--- config.mk ---
export PLATFORM = asap7
export DESIGN_NAME = display_scan_mux
export DESIGN_NICKNAME = d
export VERILOG_FILES = /design/src/rtl/display_scan_mux.sv
export SDC_FILE = /design/constraint.sdc
export NUM_CORES = 1
export LEC_CHECK = 0
export ABC_AREA = 1
export BUFFER_PORTS_ARGS = -buffer_cell BUFx2_ASAP7_75t_R
export CORE_UTILIZATION = 35
export CORNER = BC
export CTS_BUF_LIST = BUFx8_ASAP7_75t_R BUFx16f_ASAP7_75t_R
export DETAILED_ROUTE_END_ITERATION = 10
export REMOVE_ABC_BUFFERS = 1
export SLEW_MARGIN = 20
export SYNTH_ARGS = -nofsm -noshare
export SYNTH_HDL_FRONTEND = slang
export SYNTH_SLANG_ARGS = --single-unit
--- constraint.sdc ---
# times in ps, capacitances in fF
create_clock -name clk -period 466 [get_ports clk]
set_clock_uncertainty 5 [all_clocks]
set_input_delay 23.3 -clock clk [delete_from_list [all_inputs] [get_ports clk]]
set_output_delay 23.3 -clock clk [all_outputs]
set_load 1 [all_outputs]
--- src/rtl/display_scan_mux.sv ---
// Multiplexed seven-segment scanner: snapshots one of NSRC BCD sources per frame
// and drives one digit at a time, with per-source blink and leading-zero blanking.
module display_scan_mux #(
   parameter int DIGITS       = 4,
   parameter int NSRC         = 4,
   parameter int SEL_W        = 2,
   parameter int DIV          = 50000,
   parameter int BLINK_FRAMES = 64
) (
   input  logic                     clk,
   input  logic                     rst,
   input  logic [SEL_W-1:0]         sel,
   input  logic [NSRC*DIGITS*4-1:0] src_data,
   input  logic [NSRC-1:0]          blink_en,
   input  logic                     lz_blank,
   input  logic                     force_update,
   output logic [DIGITS*4-1:0]      data_shown,
   output logic [DIGITS-1:0]        digit_an,
   output logic [3:0]               digit_bcd,
   output logic                     digit_blank,
   output logic                     next_data
);

   localparam int DW    = DIGITS * 4;
   localparam int IDX_W = (DIGITS > 1) ? $clog2(DIGITS) : 1;
   localparam int PS_W  = $clog2(DIV);
   localparam int FC_W  = (BLINK_FRAMES > 1) ? $clog2(BLINK_FRAMES) : 1;

   logic [PS_W-1:0]  prescaler, prescaler_n;
   logic [IDX_W-1:0] idx, idx_n;
   logic [FC_W-1:0]  frame_cnt, frame_cnt_n;
   logic             blink_phase, blink_phase_n;
   logic [SEL_W-1:0] sel_q, sel_q_n;
   logic [DW-1:0]    data_n, src_sel;
   logic             tick, frame_end, load, frame_wrap;
   logic             blink_on, lz_hit;
   logic [DIGITS-1:0] an_n;
   logic [3:0]        bcd_n;

   assign tick      = (prescaler == PS_W'(DIV - 1));
   assign frame_end = tick && (idx == IDX_W'(DIGITS - 1));
   assign load      = force_update || frame_end;

   always_comb begin
      src_sel = '0;
      for (int unsigned k = 0; k < NSRC; k++)
         if (sel == SEL_W'(k)) src_sel = src_data[k*DW +: DW];
   end

   always_comb begin
      prescaler_n   = prescaler + 1'b1;
      idx_n         = idx;
      frame_cnt_n   = frame_cnt;
      frame_wrap    = 1'b0;
      if (force_update) begin
         prescaler_n = '0;
         idx_n       = '0;
      end else if (tick) begin
         prescaler_n = '0;
         idx_n       = frame_end ? '0 : idx + 1'b1;
         if (frame_end) begin
            frame_wrap  = (frame_cnt == FC_W'(BLINK_FRAMES - 1));
            frame_cnt_n = frame_wrap ? '0 : frame_cnt + 1'b1;
         end
      end
      blink_phase_n = blink_phase ^ frame_wrap;
      data_n        = load ? src_sel : data_shown;
      sel_q_n       = load ? sel : sel_q;
   end

   // Display outputs are derived from next-state values so a new idx and a
   // fresh snapshot become visible on the same edge.
   always_comb begin
      blink_on = 1'b0;
      for (int unsigned k = 0; k < NSRC; k++)
         if (sel_q_n == SEL_W'(k)) blink_on = blink_en[k] & blink_phase_n;
      lz_hit = lz_blank && (idx_n != '0);
      for (int unsigned i = 0; i < DIGITS; i++)
         if ((IDX_W'(i) >= idx_n) && (data_n[i*4 +: 4] != 4'd0)) lz_hit = 1'b0;
      an_n  = '0;
      bcd_n = '0;
      for (int unsigned i = 0; i < DIGITS; i++)
         if (idx_n == IDX_W'(i)) begin
            an_n[i] = 1'b1;
            bcd_n   = data_n[i*4 +: 4];
         end
   end

   always_ff @(posedge clk) begin
      if (rst) begin
         prescaler   <= '0;
         idx         <= '0;
         frame_cnt   <= '0;
         blink_phase <= 1'b0;
         sel_q       <= '0;
         data_shown  <= '0;
         digit_an    <= DIGITS'(1);
         digit_bcd   <= '0;
         digit_blank <= 1'b0;
         next_data   <= 1'b0;
      end else begin
         prescaler   <= prescaler_n;
         idx         <= idx_n;
         frame_cnt   <= frame_cnt_n;
         blink_phase <= blink_phase_n;
         sel_q       <= sel_q_n;
         data_shown  <= data_n;
         digit_an    <= an_n;
         digit_bcd   <= bcd_n;
         digit_blank <= blink_on | lz_hit;
         next_data   <= load;
      end
   end

endmodule

==> results of run 1 <==
## power groups by stage
stage / Combinational [W] / Sequential [W] / Clock (W)
2_1_floorplan: 0.0000500 / 0.000186 / 0
3_3_place_gp: 0.0000798 / 0.000186 / 0
3_5_place_dp: 0.0000799 / 0.000186 / 0
4_1_cts: 0.0000804 / 0.000181 / 0.000141
5_1_grt: 0.0000837 / 0.000181 / 0.000145
6_report: 0.0000797 / 0.000180 / 0.000138
## layout make-up
class                      instances  area share
clock buffer                       7      0.0237
multi-input combinational        276       0.486
timing repair buffer             100       0.126
inverter                          67      0.0512
sequential                        53       0.268
clock inverter                     1     0.00126
tap                               86      0.0434
## metrics by stage
| stage | instance area, um^2 | util | total power [W] | cells |
|---|---|---|---|---|
| CTS | 57.8 | 0.426 | 0.000402 | 590 |
| global route | 57.8 | 0.426 | 0.000409 | 590 |
| detailed placement | 56.3 | 0.416 | 0.000266 | 582 |
| global placement | 56.3 | 0.416 | 0.000266 | 582 |
| floorplan | 46.5 | - | 0.000236 | 396 |
| finish | 57.8 | 0.426 | 0.000398 | 590 |
## routing by layer
metal | vias up | part of all wire | GRT usage
M7 | - | 0 | 0
M6 | 0 | 0 | 0
M5 | 0 | 0.029 | 0.0185
M4 | 31 | 0.095 | 0.0227
M3 | 184 | 0.42 | 0.115
M2 | 1797 | 0.45 | 0.163
M1 | 1504 | - | -
## state kept, by name, summed over array words and instances, names as in the netlist
register     flops
next_data        1
blink_phase      1
sel_q            2
digit_an         4
digit_bcd        4
digit_blank      1
data_shown      16
frame_cnt        6
idx              2
prescaler       16
## synth_stat cells (all sizes together)
library cell / instances
AOI22: 9
AOI21: 19
AND2: 33
BUF: 15
AND3: 38
AOI221: 1
XNOR2: 3
NOR3: 3
AO22: 4
NAND2: 39
DFFHQN: 53
AND4: 2
OA21: 11
OR2: 1
NOR2: 54
AO21: 26
OR4: 6
INV: 67
OAI21: 19
NAND3: 7
OA211: 1
## placed cells by master (no fill, tap or decap), drive strengths merged
cell type	netlist	final
NAND2	39	39
NOR3	3	3
DFFHQN	53	53
AOI221	1	1
AO22	4	4
XNOR2	3	3
INV	67	68
OR2	1	1
AO21	26	26
NAND3	7	7
AOI22	9	9
NOR2	54	54
BUF	15	107
AOI21	19	19
AND3	38	38
OA211	1	1
OAI21	19	19
OR4	6	6
AND2	33	33
OA21	11	11
AND4	2	2
## cells by family after synthesis
group	after synthesis
xor+xnor	3
compound gates	90
buf+inv	82
simple gates	183
flops	53
## worst min path at each step
stage                 start             to  slack (ps)  cells past startpoint
2_1_floorplan           rst  data_shown[9]          15                      1
3_3_place_gp   frame_cnt[3]   frame_cnt[3]          35                      1
3_5_place_dp   frame_cnt[3]   frame_cnt[3]          35                      1
4_1_cts        force_update    digit_an[1]           4                      2
5_1_grt        force_update    digit_an[1]           4                      2
6_report       force_update    digit_an[1]           5                      2
==> results.md, run 1 <==
- Outcome: finished clean
- Total of max-cap violations: 0
- CTS Buffer Depth: 2
- Setup_tns: 0 ps
- Synthesized cell area: 47.9 um^2
- Worst R2R Setup Slack: roughly 160 ps
- Least-Margin Pin Slew: 207 ps
- GRT Total Usage: 0.0651
- H-tree depth: 2
- Final hold slack: 4.86 ps
- Footprint of the multi-input gates: 28.1 um^2
- PortBufs: 99
- Post-Syn Instances: a little over 400
- PostCTS Resize Cnt: 0
- CTS clk-pin slew, worst paths: around 15 ps
- DR WL M4: 94 um
- CTS tree: done
- Routed len/inst: 1.68 um
- Setup Fix Bufs, Post-CTS: 0
- CP top delay family: simple AND/OR/NAND/NOR gates
- M2 Wirelength: 449 um
- Slew Limit Fails: 0
- Post-synth top area cell: DFFHQNx1
- Core footprint: 135 um^2
- Fin crit share: 0.666
- Routed length on M3: 420 um
- Static leakage: about 35 nW
- WL final: 993 um
- Startpoint types: flop
- Sequential power share: 0.454
- Period minus WS final: between 300 and 400 ps
- P per Cell Area: 6890 nW/um^2
- IO Count: 100
- Crit-path cells: NOR2x2 -> NAND2x2 -> NOR2x2 -> NAND2x2 -> OAI21x1 -> INVx1 -> NOR2x1 -> NOR2x1 -> NAND2x1 -> OAI21x1 -> NAND2x1 -> OAI21x1
- Ranking of synthesized cells by area: DFFHQNx1 32%, NOR2x1 8.6%, AND3x1 6.9%, AND2x2 6.0%, NAND2x1 6.0%
- Post-route ant nets: 0
- Area delta synth->final: 20.6%
- Remaining DRCs: 0
- TritonCTS buffer count: 5
- Compound-Gate Fraction of Synth Area: 0.209
- Adder-Cell Fraction of Synth Area: 0
- Final setup viols: 0
- Cell depth of the worst setup path: 12
- P_int: 0.000294 W
- Clk network pwr share: 0.346
- Quantity of hold-fixing buffers added after cts: 0
- Die area: 188 um^2
- Max Freq: 3.22 GHz
- Router iterations before antenna repair: 3
- Die Height: 13.7 um
- Storage cell area: roughly 15 um^2
- CP endpoint: digit_blank
- Final worst-path setup slack: 156 ps
- Worst relative slew slack: 0.353
- Buf+Inv Stages, Crit Path: 1
- WP data arrival: 334 ps
- VDD IR max: 2.53 mV
- Number of fill cells: between 700 and 800
- Critical Path Max Stage Delay: around 66 ps
- Share of cells above drive strength 1: 0.341
- Share of the synthesized area in the top cell type: 0.323
- Worst-path fanout max: 25
- Clock latency on the worst-skew pair: 38 ps
- Psw: between 0.0001 and 0.00015 W
- FF-to-FF End: digit_blank
- Worst hold path class: input pin to flop
- Reg-to-Reg Start: prescaler[0]
- Comb pwr share: 0.200
- Largest net degree at the start of global routing: 28
- Clock sinks: 53
- Placement Setup Slack: around 150 ps
- 1st-iter DRT viols: 58
- Diode count: 0
- Post-DP HPWL: around 800 um
- Total grt overflow: 0
- Final net count: 577
- Unique masters post-synth: 27
- Syn. warnings: 1
- Vias in the first global route: 3342
- Synth Register Bits: 53
- Switching share of power: 0.261
- Syn Area/Cell: 0.117 um^2
- FP Rows: 43
- XOR/XNOR share of the synthesized area: 0.0100
- Initial Utilization: 0.354
- Worst Setup SP: prescaler[0]
- Simple-Gate Fraction of Synth Area: 0.368
- R2R cell count: 12
- First-pass GRT wire length: approximately 1600 um
- Via count: 3516
- RD Place Congestion: 0.582
- Crit-path slowest cell: OAI21x1
- Setup repair after global routing missed its margin: false
- Largest family of logic cells by synthesized area: simple AND/OR/NAND/NOR gates
- Die W: about 14 um
- Sequential area share after synthesis: 0.323
- Crit. End Element: flop
- Most frequent cell on the critical path: OAI21x1
- Via-to-Cell Ratio: 5.96
- Final hold vios: 0
- CTS root buf: BUFx8
- Kind of critical path: flop to flop
- Critical Path RT: between 400 and 500 ps
No activity file was read; power rests on OpenSTA's default activity.
==> inputs of run 2 (changes only) <==
==> constraint.sdc (replaced) <==
# times in ps, capacitances in fF
create_clock -name clk -period 315 [get_ports clk]
set_clock_uncertainty 5 [all_clocks]
set_input_delay 15.75 -clock clk [delete_from_list [all_inputs] [get_ports clk]]
set_output_delay 15.75 -clock clk [all_outputs]
set_load 1 [all_outputs]
==> run 2 against run 1 <==
  * The flow now finishes with violations (negative hold slack)
  * Setup slack lost 89 ps
  * Total power grew 42%
  * Maximum frequency is 25% higher
  * Die area unchanged
  * Sequential power is 48% higher
  * Count of clock-buffer cells in the layout is 1 lower
  * Utilization rose by 0.13 points
  * Wire length up 0.81%
  * Sequential cell count is the same
  * Via count is 1.1% higher
  * Critical path type unchanged
  * Largest cell class unchanged
==> results.md, run 2 (same netlist as run 1, synthesis figures left out) <==
- Max Freq: 4.03 GHz (+25%)
- Initial Utilization: 0.354 (unchanged)
- Static leakage: 35.2 nW (about the same)
- Critical Path Max Stage Delay: 48 ps (-17 ps)
- Failing checks: negative hold slack
- H-tree depth: 2 (unchanged)
- GRT Total Usage: 0.0650 (-0.000168)
- Remaining DRCs: 0 (unchanged)
- Quantity of hold-fixing buffers added after cts: 2 (+2)
- VDD IR max: 3.44 mV (+36%)
- 1st-iter DRT viols: 65 (+12%)
- Number of fill cells: 724 (-2.3%)
- Period minus WS final: 248 ps (-62.3 ps)
- Buf+Inv Stages, Crit Path: 1 (unchanged)
- Slew Limit Fails: 0 (unchanged)
- Commonest non-fill, non-tap cells in the layout: 101 x BUFx2, 65 x INVx1, 53 x DFFHQNx1
- Most common cell after layout, fill and taps aside: BUFx2
- Via-to-Cell Ratio: 5.97 (+0.26%)
- Via count: 3555 (+1.1%)
- Crit. End Element: flop
- Share of cells above drive strength 1: 0.348 (+0.00647)
- Die Height: 13.7 um (unchanged)
- WL final: 1000 um (+0.81%)
- Post-route ant nets: 0 (unchanged)
- Final net count: 582 (+0.87%)
- Die W: 13.7 um (unchanged)
- RD Place Congestion: 0.571 (-2.0%)
- Final setup viols: 0 (unchanged)
- Total grt overflow: 0 (unchanged)
- Core footprint: 135 um^2 (unchanged)
- Outcome: finished, violations left
- Final hold vios: 1 (+1)
- Overall power: 0.000565 W (+42%)
- Top Registers: data_shown: 16 flops, prescaler: 16 flops, frame_cnt: 6 flops
- Worst-path fanout max: 17 (-32%)
- Critical Path RT: 347 ps (-143 ps)
- Worst relative slew slack: 0.674 (+0.321)
- FP Rows: 43 (unchanged)
- Routed len/inst: 1.68 um (about the same)
- Router iterations before antenna repair: 2 (-1)
- Startpoint types: flop
- TritonCTS buffer count: 5 (unchanged)
- Storage cell area: 15.5 um^2 (unchanged)
- Crit-path cells: NOR2x2 -> NAND2x2 -> NOR2x2 -> NAND2x2 -> OAI21x1 -> BUFx3 -> NAND2x1 -> OAI21x1 -> NAND2x1 -> NOR3x1 -> NAND2x1 -> OAI21x1
- Diode count: 0 (unchanged)
- Clock latency on the worst-skew pair: 38 ps (about the same)
- Final hold slack: -0.173 ps (-5.04 ps)
- Total of max-cap violations: 0 (unchanged)
- Die area: 188 um^2 (unchanged)
- Vias in the first global route: 3416 (+2.2%)
- Footprint of the multi-input gates: 28.1 um^2 (unchanged)
- P per Cell Area: 9750 nW/um^2 (+41%)
- CTS tree: done
- Clock sinks: 53 (unchanged)
- PortBufs: 99 (unchanged)
- CTS clk-pin slew, worst paths: 15 ps (about the same)
- WP data arrival: 279 ps (-55 ps)
- Largest net degree at the start of global routing: 22 (-21%)
- Setup_tns: 0 ps (unchanged)
- PostCTS Resize Cnt: 0 (unchanged)
- IO Count: 100 (unchanged)
- Worst R2R Setup Slack: 67 ps (-89 ps)
- Setup Fix Bufs, Post-CTS: 0 (unchanged)
- Area delta synth->final: 20.9%
- CTS Buffer Depth: 2 (unchanged)
- Setup repair after global routing missed its margin: false
- First-pass GRT wire length: 1620 um (-0.74%)
- Worst hold path class: input pin to flop
- Crit-path slowest cell: DFFHQNx1
- Kind of critical path: flop to flop
- CP top delay family: simple AND/OR/NAND/NOR gates
- Post-DP HPWL: 817 um (+2.7%)
- CTS root buf: BUFx8
- Least-Margin Pin Slew: 104 ps (-103 ps)
- Fin crit share: 0.787 (+0.121)
## run 2: changes by cell type in the layout (fill, tap and decap cells not counted), sizes merged
| cell | delta |
|---|---|
| BUF | +4 |
| INV | +1 |
## run 2: worst paths after layout
path / from / to / depth (start not counted)
min: blink_en[0] / digit_blank / 5
max reg2reg: prescaler[0] / digit_blank / 12
min reg2reg: frame_cnt[3] / frame_cnt[3] / 1
max: prescaler[0] / digit_blank / 12
## run 2: per-layer routing
metal / vias to the layer above / routed length [um] / GRT usage
M1: 1514 / - / -
M3: 171 / 430 / 0.118
M5: 0 / 28 / 0.0178
M2: 1839 / 469 / 0.162
M4: 31 / 72 / 0.0200
M6: 0 / 0 / 0
M7: - / 0 / 0
## run 2: layout make-up
cell class                 instances  area share
clock buffer                       6      0.0181
tap                               86      0.0433
multi-input combinational        276       0.485
inverter                          67      0.0511
clock inverter                     2     0.00277
sequential                        53       0.267
timing repair buffer             105       0.133
## run 2: worst reg2reg max path: cells and delay by family (launching register included)
family,cells,stage delay (ps)
AO/OA/AOI/OAI,3,34
buffers and inverters,1,28
flip-flops,1,48
AND/OR/NAND/NOR,8,132
## run 2: report_power, final
part | leakage [nW] | switching (W) | internal, W
logic | 25.5 | 0.0000627 | 0.0000559
registers | 8.62 | 0.00000395 | 0.000263
clock network | 1.03 | 0.0000891 | 0.0000902
total | 35.2 | 0.000156 | 0.000409
## run 2: through the flow
| stage | util | area, um^2 | hold slack [ps] | worst slack [ps] | instances |
|---|---|---|---|---|---|
| floorplan | - | 46.5 | 7.10 | 5.64 | 396 |
| global placement | 0.418 | 56.6 | 35.1 | 64.9 | 585 |
| detailed placement | 0.418 | 56.6 | 35.3 | 61.8 | 585 |
| CTS | 0.428 | 57.9 | 0.0345 | 66.1 | 595 |
| global route | 0.428 | 57.9 | 0.541 | 53.0 | 595 |
| finish | 0.428 | 57.9 | -0.173 | 67.2 | 595 |
==> inputs of run 3 (changes only) <==
--- a/config.mk
+++ b/config.mk
@@ -5,7 +5,7 @@
 export SDC_FILE = /design/constraint.sdc
 export NUM_CORES = 1
 export LEC_CHECK = 0
-export ABC_AREA = 1
+export ABC_AREA = 0
 export BUFFER_PORTS_ARGS = -buffer_cell BUFx2_ASAP7_75t_R
 export CORE_UTILIZATION = 35
 export CORNER = BC
==> constraint.sdc (replaced) <==
# times in ps, capacitances in fF
create_clock -name clk -period 210 [get_ports clk]
set_clock_uncertainty 5 [all_clocks]
set_input_delay 10.5 -clock clk [delete_from_list [all_inputs] [get_ports clk]]
set_output_delay 10.5 -clock clk [all_outputs]
set_load 1 [all_outputs]
==> run 3 against run 2 <==
  * Sequential power is 50% higher
  * Synthesized area down 0.91%
  * Highest routed layer unchanged
  * Critical path type unchanged
  * The run ends with negative setup slack unresolved
  * Utilization increased by 5.5 points
  * Critical endpoint unchanged
  * Final area increased by 9.7%
  * Sequential cell count unchanged
  * Synthesized cell count increased by 0.49%
==> results.md, run 3 <==
- Outcome: finished, violations left
- Failing checks: negative setup slack
- WP data arrival: 260 ps (-20 ps)
- Post-synth top area cell: DFFHQNx1
- Footprint of the multi-input gates: 27.5 um^2 (-1.9%)
- First-pass GRT wire length: 1640 um (+1.1%)
- Setup_tns: -214 ps (-214 ps)
- Final hold vios: 0 (-1)
- Least-Margin Pin Slew: 63.1 ps (-41.2 ps)
- Setup repair after global routing missed its margin: true
- Post-synth top flop: DFFHQNx1
- CTS tree: done
- XOR/XNOR share of the synthesized area: 0.0206 (+0.0105)
- WL final: 1020 um (+1.4%)
- Simple-Gate Fraction of Synth Area: 0.345 (-0.0224)
- Clk network pwr share: 0.333 (+0.016)
- Share of cells above drive strength 1: 0.476 (+0.128)
- Core footprint: 132 um^2 (-2.8%)
- Static leakage: 42.5 nW (+21%)
- Ys async rst share: 0 (unchanged)
- Kind of critical path: flop to flop
- Synth Register Bits: 53 (unchanged)
- Switching share of power: 0.259 (-0.0165)
- Adder-Cell Fraction of Synth Area: 0 (unchanged)
- Commonest cells in the netlist: 78 x INVx1, 53 x DFFHQNx1, 39 x NAND2x1
- Via-to-Cell Ratio: 5.92 (-0.98%)
- Overall power: 0.000885 W (+57%)
- Reg-to-Reg Start: prescaler[7]
- Fin crit share: 1.13 (+0.340)
- Compound-Gate Fraction of Synth Area: 0.201 (-0.00791)
- Dpl cell area: 60.1 um^2 (+6.3%)
- Post-DP HPWL: 832 um (+1.8%)
- Top Registers: data_shown: 16 flops, prescaler: 16 flops, frame_cnt: 6 flops
- Sequential power share: 0.454 (-0.019)
- Total grt overflow: 0 (unchanged)
- Clock sinks: 53 (unchanged)
- DP Cell Count: 623 (+6.5%)
- Max Freq: 4.23 GHz (+4.8%)
- P_int: 0.000655 W (+60%)
- Worst hold path class: input pin to flop
- Routed len/inst: 1.57 um (-6.5%)
- RD Place Congestion: 0.547 (-4.2%)
- Crit. End Element: flop
- Worst Setup SP: prescaler[7]
- Slew Limit Fails: 0 (unchanged)
- CTS root buf: BUFx8
- Period minus WS final: 237 ps (-11.3 ps)
- Final setup viols: 13 (+13)
- Die Height: 13.6 um (-0.39%)
- IO Count: 100 (unchanged)
- Unique masters post-synth: 35 (+30%)
- VDD IR max: 4.98 mV (+45%)
- Die area: 186 um^2 (-0.79%)
- H-tree depth: 2 (unchanged)
- Sequential area share after synthesis: 0.326 (+0.00297)
- Post-route ant nets: 0 (unchanged)
- M2 Wirelength: 425 um (-9.4%)
- Critical Path RT: 233 ps (-113 ps)
- DR WL M4: 95 um (+32%)
- Buf+Inv Stages, Crit Path: 1 (unchanged)
- Area delta synth->final: 33.9%
- Largest family of logic cells by synthesized area: simple AND/OR/NAND/NOR gates
- FP Rows: 42 (-2.3%)
- GRT Total Usage: 0.0671 (+0.00212)
- Synthesized cell area: 47.5 um^2 (-0.91%)
- Initial Utilization: 0.360 (+0.00679)
- 1st-iter DRT viols: 70 (+7.7%)
- Count leader, synth: INVx1
- Syn Area/Cell: 0.115 um^2 (-1.4%)
- CP top delay family: simple AND/OR/NAND/NOR gates
- Via count: 3816 (+7.3%)
- Placement Setup Slack: -33.4 ps (-95.2 ps)
- Crit-path slowest cell: DFFHQNx1
- Ranking of synthesized cells by area: DFFHQNx1 33%, OA211x2 8.1%, INVx1 7.2%, NAND2x1 7.2%, NOR2x1 6.5%
- Worst-path fanout max: 9 (-8)
- Crit-path cells: AND4x1 -> AND5x2 -> NAND3x2 -> BUFx3 -> AO22x1 -> OR4x1 -> OA211x2 -> OAI22x1
- Startpoint types: flop
- Vias in the first global route: 3715 (+8.8%)
- CTS clk-pin slew, worst paths: 16 ps (about the same)
- Fin cells: 645 (+8.4%)
- Routed length on M3: 449 um (+4.4%)
- Final worst-path setup slack: -26.6 ps (-93.7 ps)
- Most common cell after layout, fill and taps aside: BUFx2
- Storage cell area: 15.5 um^2 (unchanged)
- Largest net degree at the start of global routing: 24 (+9.1%)
- Hold path start: blink_en[1]
- Clock latency on the worst-skew pair: 38 ps (about the same)
- Psw: 0.000229 W (+47%)
- TritonCTS buffer count: 5 (unchanged)
- PortBufs: 99 (unchanged)
- Comb pwr share: 0.214 (+0.004)
- Die W: 13.6 um (-0.39%)
- Syn. warnings: 1 (unchanged)
- Number of fill cells: 710 (-1.9%)
- Design Area, Final: 63.6 um^2 (+9.7%)
- Worst relative slew slack: 0.803 (+0.129)
- P per Cell Area: 13900 nW/um^2 (+43%)
- Router iterations before antenna repair: 4 (+2)
- CTS Buffer Depth: 2 (unchanged)
- Share of the synthesized area in the top cell type: 0.326 (+0.00297)
- Critical Path Max Stage Delay: 40 ps (-8 ps)
- Diode count: 0 (unchanged)
- Remaining DRCs: 0 (unchanged)
- Post-Syn Instances: 413 (+0.49%)
- Final net count: 634 (+8.9%)
- Total of max-cap violations: 0 (unchanged)
- Commonest non-fill, non-tap cells in the layout: 103 x BUFx2, 78 x INVx1, 53 x DFFHQNx1
-- run 3: power by group through the flow --
| stage | clock, W | sequential (W) | combinational (W) |
|---|---|---|---|
| 2_1_floorplan | 0 | 0.000414 | 0.0000997 |
| 3_3_place_gp | 0 | 0.000414 | 0.000185 |
| 3_5_place_dp | 0 | 0.000414 | 0.000185 |
| 4_1_cts | 0.000298 | 0.000402 | 0.000189 |
| 5_1_grt | 0.000308 | 0.000402 | 0.000199 |
| 6_report | 0.000294 | 0.000401 | 0.000189 |
-- run 3: cell families (layout without fill, tap and decap cells) --
family | count (synthesis) | in the layout
AND/OR/NAND/NOR | 173 | 173
flip-flops | 53 | 53
AO/OA/AOI/OAI | 80 | 80
buffers and inverters | 101 | 249
XOR/XNOR | 6 | 6
-- run 3: what timing repair did --
action / CTS / global route
pin swaps: 16 / 9
resized for setup: 12 / 5
hold buffers: 3 / 0
cloned: 1 / 0
setup buffers: 5 / 5
endpoints found under the hold margin: 7 / 0
setup endpoints to repair: 21 / 16
-- run 3: per-layer routing --
layer / vias to the layer above / share of wire / global-route usage
M2: 1942 / 0.42 / 0.152
M4: 53 / 0.094 / 0.0321
M6: 0 / 0 / 0
M7: - / 0 / 0
M3: 174 / 0.44 / 0.125
M5: 0 / 0.043 / 0.0192
M1: 1647 / - / -
-- run 3: layout make-up --
| type | instances | share of cell area |
|---|---|---|
| Clock buffer | 6 | 0.0188 |
| Clock inverter | 2 | 0.00275 |
| Inverter | 78 | 0.0537 |
| Multi-Input combinational cell | 259 | 0.433 |
| Sequential cell | 53 | 0.243 |
| Tap cell | 84 | 0.0385 |
| Timing Repair Buffer | 163 | 0.210 |
-- run 3: path summary, 6_finish.rpt --
kind / cells after the start / slack, ps / to
setup / recovery: 8 / -27 / digit_blank
hold / removal: 5 / 4 / digit_blank
setup reg to reg: 8 / -27 / digit_blank
hold reg to reg: 1 / 31 / frame_cnt[5]
-- run 3: worst min-delay path: stages --
cell	delay, ps
BUFx2	11
INVx1	4
OR3x1	9
AO22x1	17
OAI22x1	7
-- run 3: metrics by stage --
step           utilization  hold WS, ps
6_report             0.483         3.71
5_1_grt              0.483         4.83
4_1_cts              0.479         2.65
3_5_place_dp         0.457         30.7
3_3_place_gp         0.457         30.5
2_1_floorplan            -        0.234
